==> config.mk <==
export PLATFORM = ihp-sg13g2
export DESIGN_NAME = dmem_responder_flat
export DESIGN_NICKNAME = d
export VERILOG_FILES = /design/src/rtl/dmem_pkg.sv /design/src/rtl/dmem_responder_if.sv /design/src/rtl/dmem_array.sv /design/src/rtl/dmem_responder.sv /design/src/flat_wrapper.sv
export SDC_FILE = /design/constraint.sdc
export NUM_CORES = 2
export LEC_CHECK = 0
export BUFFER_PORTS_ARGS = -buffer_cell sg13g2_buf_2
export CORE_MARGIN = 25
export CORE_UTILIZATION = 55
export CTS_CLUSTER_SIZE = 5
export DETAILED_ROUTE_END_ITERATION = 10
export HOLD_SLACK_MARGIN = 0.08
export PLACE_DENSITY = 0.73
export SETUP_SLACK_MARGIN = 0.3
export SLEW_MARGIN = 20
export SYNTH_ARGS = -nofsm -noshare
export SYNTH_HDL_FRONTEND = slang
export SYNTH_SLANG_ARGS = --single-unit
==> constraint.sdc <==
create_clock -name clock -period 4.2 [get_ports clock]
set_input_delay 0.63 -clock clock [delete_from_list [all_inputs] [get_ports clock]]
set_output_delay 0.63 -clock clock [all_outputs]
set_load 0.05 [all_outputs]
==> src/rtl/dmem_pkg.sv <==
// Shared defaults, host FSM encoding and saturating-counter helpers for the
// data-memory responder.
package dmem_pkg;

  localparam int unsigned ADDR_W_DEFAULT = 8;
  localparam int unsigned DATA_W_DEFAULT = 16;

  typedef enum logic [1:0] {
    StIdle,
    StAccess,
    StAck
  } host_state_e;

  function automatic logic [15:0] sat_inc16(input logic [15:0] v);
    return (v == 16'hFFFF) ? v : v + 16'd1;
  endfunction

  function automatic logic [7:0] sat_inc8(input logic [7:0] v);
    return (v == 8'hFF) ? v : v + 8'd1;
  endfunction

endpackage

==> src/rtl/dmem_responder_if.sv <==
// CPU data bus plus 4-phase host request/acknowledge bus of the responder.
interface dmem_responder_if import dmem_pkg::*; #(
  parameter int unsigned ADDR_W = ADDR_W_DEFAULT,
  parameter int unsigned DATA_W = DATA_W_DEFAULT
) ();

  logic [ADDR_W-1:0] d_addr;
  logic [DATA_W-1:0] d_dataout;
  logic              d_we;
  logic [DATA_W-1:0] d_datain;

  logic              h_req;
  logic              h_wr;
  logic [ADDR_W-1:0] h_addr;
  logic [DATA_W-1:0] h_wdata;
  logic              h_ack;
  logic [DATA_W-1:0] h_rdata;

  modport master (
    output d_addr, d_dataout, d_we, h_req, h_wr, h_addr, h_wdata,
    input  d_datain, h_ack, h_rdata
  );

  modport slave (
    input  d_addr, d_dataout, d_we, h_req, h_wr, h_addr, h_wdata,
    output d_datain, h_ack, h_rdata
  );

endinterface

==> src/rtl/dmem_array.sv <==
// Word storage: one synchronous write port, two asynchronous read ports.
// Contents are deliberately not reset.
module dmem_array import dmem_pkg::*; #(
  parameter int unsigned ADDR_W = ADDR_W_DEFAULT,
  parameter int unsigned DATA_W = DATA_W_DEFAULT
) (
  input  logic              clock,
  input  logic              we,
  input  logic [ADDR_W-1:0] waddr,
  input  logic [DATA_W-1:0] wdata,
  input  logic [ADDR_W-1:0] cpu_raddr,
  output logic [DATA_W-1:0] cpu_rdata,
  input  logic [ADDR_W-1:0] host_raddr,
  output logic [DATA_W-1:0] host_rdata
);

  localparam int unsigned Depth = 2 ** ADDR_W;

  logic [DATA_W-1:0] mem [Depth];

  always_ff @(posedge clock) begin
    if (we) mem[waddr] <= wdata;
  end

  assign cpu_rdata  = mem[cpu_raddr];
  assign host_rdata = mem[host_raddr];

endmodule

==> src/rtl/dmem_responder.sv <==
// Data memory shared by the CPU (zero-latency port) and a host (4-phase
// handshake). CPU stores always win; a colliding host write is deferred.
module dmem_responder import dmem_pkg::*; #(
  parameter int unsigned ADDR_W = ADDR_W_DEFAULT,
  parameter int unsigned DATA_W = DATA_W_DEFAULT
) (
  input  logic                clock,
  input  logic                reset,
  dmem_responder_if.slave     bus,
  output logic [15:0]         st_count,
  output logic [7:0]          host_stalls
);

  host_state_e state_q, state_d;

  logic              lat_wr_q;
  logic [ADDR_W-1:0] lat_addr_q;
  logic [DATA_W-1:0] lat_wdata_q;
  logic [DATA_W-1:0] h_rdata_q;
  logic [15:0]       st_count_q;
  logic [7:0]        host_stalls_q;

  logic              latch_en, rdata_en, host_we, stall;
  logic              mem_we;
  logic [ADDR_W-1:0] mem_waddr;
  logic [DATA_W-1:0] mem_wdata;
  logic [DATA_W-1:0] host_rdata;

  always_comb begin
    state_d  = state_q;
    latch_en = 1'b0;
    rdata_en = 1'b0;
    host_we  = 1'b0;
    stall    = 1'b0;
    case (state_q)
      StIdle: begin
        if (bus.h_req) begin
          latch_en = 1'b1;
          state_d  = StAccess;
        end
      end
      StAccess: begin
        if (!lat_wr_q) begin
          rdata_en = 1'b1;
          state_d  = StAck;
        end else if (!bus.d_we) begin
          host_we = 1'b1;
          state_d = StAck;
        end else begin
          stall = 1'b1;
        end
      end
      StAck: begin
        if (!bus.h_req) state_d = StIdle;
      end
      default: state_d = StIdle;
    endcase
  end

  // host_we is only raised when d_we is low, so the ports never collide.
  assign mem_we    = bus.d_we | host_we;
  assign mem_waddr = bus.d_we ? bus.d_addr : lat_addr_q;
  assign mem_wdata = bus.d_we ? bus.d_dataout : lat_wdata_q;

  always_ff @(posedge clock or negedge reset) begin
    if (!reset) begin
      state_q       <= StIdle;
      lat_wr_q      <= 1'b0;
      lat_addr_q    <= '0;
      lat_wdata_q   <= '0;
      h_rdata_q     <= '0;
      st_count_q    <= '0;
      host_stalls_q <= '0;
    end else begin
      state_q <= state_d;
      if (latch_en) begin
        lat_wr_q    <= bus.h_wr;
        lat_addr_q  <= bus.h_addr;
        lat_wdata_q <= bus.h_wdata;
      end
      if (rdata_en)   h_rdata_q     <= host_rdata;
      if (bus.d_we)   st_count_q    <= sat_inc16(st_count_q);
      if (stall)      host_stalls_q <= sat_inc8(host_stalls_q);
    end
  end

  dmem_array #(
    .ADDR_W (ADDR_W),
    .DATA_W (DATA_W)
  ) u_array (
    .clock      (clock),
    .we         (mem_we),
    .waddr      (mem_waddr),
    .wdata      (mem_wdata),
    .cpu_raddr  (bus.d_addr),
    .cpu_rdata  (bus.d_datain),
    .host_raddr (lat_addr_q),
    .host_rdata (host_rdata)
  );

  assign bus.h_ack   = (state_q == StAck);
  assign bus.h_rdata = h_rdata_q;
  assign st_count    = st_count_q;
  assign host_stalls = host_stalls_q;

endmodule

==> src/flat_wrapper.sv <==
// flat-port wrapper written by rule: the top's interface ports become plain ports
module dmem_responder_flat import dmem_pkg::*;
#(
  parameter int unsigned ADDR_W = ADDR_W_DEFAULT,
  parameter int unsigned DATA_W = DATA_W_DEFAULT
)
  (clock, reset, st_count, host_stalls, bus_d_addr, bus_d_dataout, bus_d_we, bus_h_req, bus_h_wr, bus_h_addr, bus_h_wdata, bus_d_datain, bus_h_ack, bus_h_rdata);
  dmem_responder_if #(.ADDR_W(ADDR_W), .DATA_W(DATA_W)) bus_i ();
  input  logic clock;
  input  logic reset;
  output logic [15:0] st_count;
  output logic [7:0] host_stalls;
  input wire logic [$bits(bus_i.d_addr)-1:0] bus_d_addr;
  input wire logic [$bits(bus_i.d_dataout)-1:0] bus_d_dataout;
  input wire logic [$bits(bus_i.d_we)-1:0] bus_d_we;
  input wire logic [$bits(bus_i.h_req)-1:0] bus_h_req;
  input wire logic [$bits(bus_i.h_wr)-1:0] bus_h_wr;
  input wire logic [$bits(bus_i.h_addr)-1:0] bus_h_addr;
  input wire logic [$bits(bus_i.h_wdata)-1:0] bus_h_wdata;
  output wire logic [$bits(bus_i.d_datain)-1:0] bus_d_datain;
  output wire logic [$bits(bus_i.h_ack)-1:0] bus_h_ack;
  output wire logic [$bits(bus_i.h_rdata)-1:0] bus_h_rdata;
  assign bus_i.d_addr = bus_d_addr;
  assign bus_i.d_dataout = bus_d_dataout;
  assign bus_i.d_we = bus_d_we;
  assign bus_i.h_req = bus_h_req;
  assign bus_i.h_wr = bus_h_wr;
  assign bus_i.h_addr = bus_h_addr;
  assign bus_i.h_wdata = bus_h_wdata;
  assign bus_d_datain = bus_i.d_datain;
  assign bus_h_ack = bus_i.h_ack;
  assign bus_h_rdata = bus_i.h_rdata;
  dmem_responder #(.ADDR_W(ADDR_W), .DATA_W(DATA_W)) u_core (.clock(clock), .reset(reset), .bus(bus_i), .st_count(st_count), .host_stalls(host_stalls));
endmodule
==> run metrics <==
design area=494000 µm²; Final ANT Viol Nets=0; largest cells by area after synthesis=dfrbpq_1, mux4_1, a21oi_1; First DRT Iteration DRCs=17552; minimum clock period=3.85 ns; num rows=231; Starting Density=55.3%; outcome=complete, but fails checks; Finished Layout Cells=25560; synth unique cells=37; die height=926 µm; flops & latches, synth=4163; PortBufs=109; clk_skew=0.0295 ns; wire length on Metal2=515 mm; Die Wd=926 µm; LEAKAGE=20800 nW; max-slew violations=0; CP endpoint kind=flop; clock root cell=buf_16; H-tree Lvls=7; Setup crit start kind=flop; sequential area share after synthesis=48.3%; MaxCap Viol Count=0; Worst IR Drop VDD=0.00982 V; Critical Path RT=4.66 ns; Metal3 WL=502 mm; first-pass GRT wire length=1590 mm; worst skew pair latency=0.61 ns; CP Cell Sequence=buf_1 > buf_1 > buf_1 > mux4_1 > mux2_1 > nand2_1 > o21ai_1 > a21oi_1 > nor4_1 > a21oi_1 > nand4_1; DRC viols=0; Worst-Margin Slew=1.74 ns; slowest CP cell=nor4_1; Worst path most repeated cell=buf_1; YS warnings=1; Area growth syn-to-layout=16.9%; Num Clock Sinks=4163; First-pass DRT Iterations=6; Worst Path Arrival=4.32 ns; post-DR wirelength/cell=44.9 µm; Yosys top cell area share=48.3%; Routed Metal4 length=116 mm; Final Util=64.6%; Placer Congestion=0.574; pin count of the biggest net entering global routing=17; max-fanout violation count=5; ratio of cells with drive above 1 in the final layout=8.66%; Setup Crit Path Kind=flop to flop; global route total overflow=0; fillers=33514; max incr delay on CP=0.80 ns; RSZ-0062 raised after global routing=true; total track usage=16.5%; CTS tree=built; Min-Delay Path Class=flop to flop; die area=858000 µm²; Max FO, Critical Path=7; Power Density=354 nW/µm²; DR vias=183203; vias in the first global route=175083; worst hold margin=0.291 ns; Ports=110; Syn Std Cell Area=422000 µm²; hold violation total from the final report=0; Yosys top cell by area=dfrbpq_1; clock-pin slew on the worst setup and hold paths=0.02 ns; final setup violation count=0; HPWL Detailed=876 mm; Via density=7.17; clk buf depth=5; TritonCTS buffer count=1030; synthesized instance count=19071; initial antenna violation count=25; highest clock rate=259 MHz; DP Area=442000 µm²; tapcells inserted=0; Placed Cells incl. Taps=24397; fin crit share=91.8%; slew margin rel.=30.4%; Layout Nets=25521; Synth Area per Inst=22.1 µm²; Routed WL=1150 mm; failing checks=max-fanout violations; CORE AREA=764000 µm²
## registers in the layout (all words and copies together), names as in the netlist
signal,flops
u_core.u_array.mem,4096
u_core.bus.h_rdata,16
u_core.lat_wdata_q,16
u_core.st_count,16
u_core.host_stalls,8
u_core.lat_addr_q,8
u_core.state_q,2
u_core.lat_wr_q,1
## routing by layer
layer / global-route usage [%] / part of all wire (%) / vias up
Metal1: - / - / 83777
Metal2: 37.2 / 45 / 88524
Metal3: 26.5 / 44 / 10315
Metal4: 3.13 / 10 / 587
Metal5: 0.464 / 1.1 / -
## path summary, 6_finish.rpt
path,from,to,slack (ns),cells past startpoint
min in group asynchronous,reset,u_core.bus.h_rdata[4]$_DFFE_PN0P_,0.41,1
setup / recovery,u_core.lat_addr_q[1]$_DFFE_PN0P_,u_core.bus.h_rdata[13]$_DFFE_PN0P_,0.35,11
max in group asynchronous,reset,u_core.lat_wdata_q[8]$_DFFE_PN0P_,2.70,4
hold / removal,u_core.host_stalls[2]$_DFFE_PN0P_,u_core.host_stalls[2]$_DFFE_PN0P_,0.29,1
hold reg to reg,u_core.host_stalls[2]$_DFFE_PN0P_,u_core.host_stalls[2]$_DFFE_PN0P_,0.29,1
setup reg to reg,u_core.lat_addr_q[1]$_DFFE_PN0P_,u_core.bus.h_rdata[13]$_DFFE_PN0P_,0.35,11
## Yosys cell counts (all sizes together)
cell type,n
nor2,4217
dfrbpq,4163
a21oi,3997
mux4,2397
buf,2348
o21ai,526
nand2,475
mux2,259
nand2b,151
a22oi,91
nand3,76
and2,70
a221oi,67
nor2b,47
nor3,37
or2,34
inv,28
nand4,23
a21o,15
xnor2,13
nor4,12
nand3b,6
and4,5
xor2,5
or3,4
and3,3
or4,1
tiehi,1
## logic make-up (layout without fill, tap and decap cells)
group | Yosys count | count (layout) | synth area share, %
compound gates | 4696 | 4696 | 10.2
xor+xnor | 18 | 18 | 0.0619
buf+inv | 2376 | 4740 | 9.51
flops | 4163 | 4163 | 48.3
mux | 2656 | 2656 | 22.7
other cells | 1 | 4126 | 0.00172
simple gates | 5161 | 5161 | 9.18
## final cells by class
cell class / instances / area (µm²) / share of cell area (%)
sequential: 4163 / 204000 / 41.3
multi-input combinational: 12531 / 178000 / 36.1
clock buffer: 1093 / 49600 / 10.0
timing repair buffer: 3618 / 31900 / 6.45
tie: 4096 / 29700 / 6.02
inverter: 28 / 169 / 0.0342
antenna: 30 / 163 / 0.0331
clock inverter: 1 / 7.26 / 0.00147
## through the flow
stage | worst slack (ns) | setup TNS, ns | total power, mW
2_1_floorplan | 1.40 | 0 | 107
3_3_place_gp | -0.298 | -1.35 | 119
3_5_place_dp | -0.541 | -3.36 | 120
4_1_cts | 0.295 | 0 | 173
5_1_grt | 0.280 | 0 | 179
6_report | 0.346 | 0 | 175
## cells in the final DEF, fill, tap and decap left out, types with 13 or more instances in the layout
cell type,instances
nor2_1,4141
inv_1,23
a21oi_1,3991
buf_2,691
mux4_1,2397
nor2b_1,44
nor3_1,36
buf_4,171
a22oi_1,91
nand4_1,23
and2_1,70
o21ai_1,526
mux2_1,258
nor2_2,76
a21o_1,15
buf_1,2587
dlygate4sd3_1,25
or2_1,34
dfrbpq_1,4162
tiehi,4096
buf_16,1117
nand2_1,458
buf_8,120
nand2b_1,151
a221oi_1,67
nand3_1,76
antennanp,30
nand2_2,17
xnor2_1,13
## worst max-delay path, delay by kind of cell (launching register included)
kind / cells / cell delay (ns)
compound gates: 3 / 0.60
flops: 1 / 0.51
simple gates: 3 / 0.97
buf+inv: 3 / 1.23
mux: 2 / 0.40
## power breakdown
group	total [mW]	internal (mW)	switching (mW)
Combinational	44.5	22.6	21.9
Clock	53.2	37.7	15.5
Sequential	77.2	70.2	6.92
Total	175	131	44.3
## repair_timing
item | CTS | global route
setup buffers | 10 | 4
endpoints found under the hold margin | 24 | 1
cloned | 0 | 0
gates resized for setup | 193 | 40
pin swaps | 16 | 16
hold buffers | 24 | 1
endpoints found under the setup margin | 16 | 29
No activity file was read; power rests on OpenSTA's default activity.
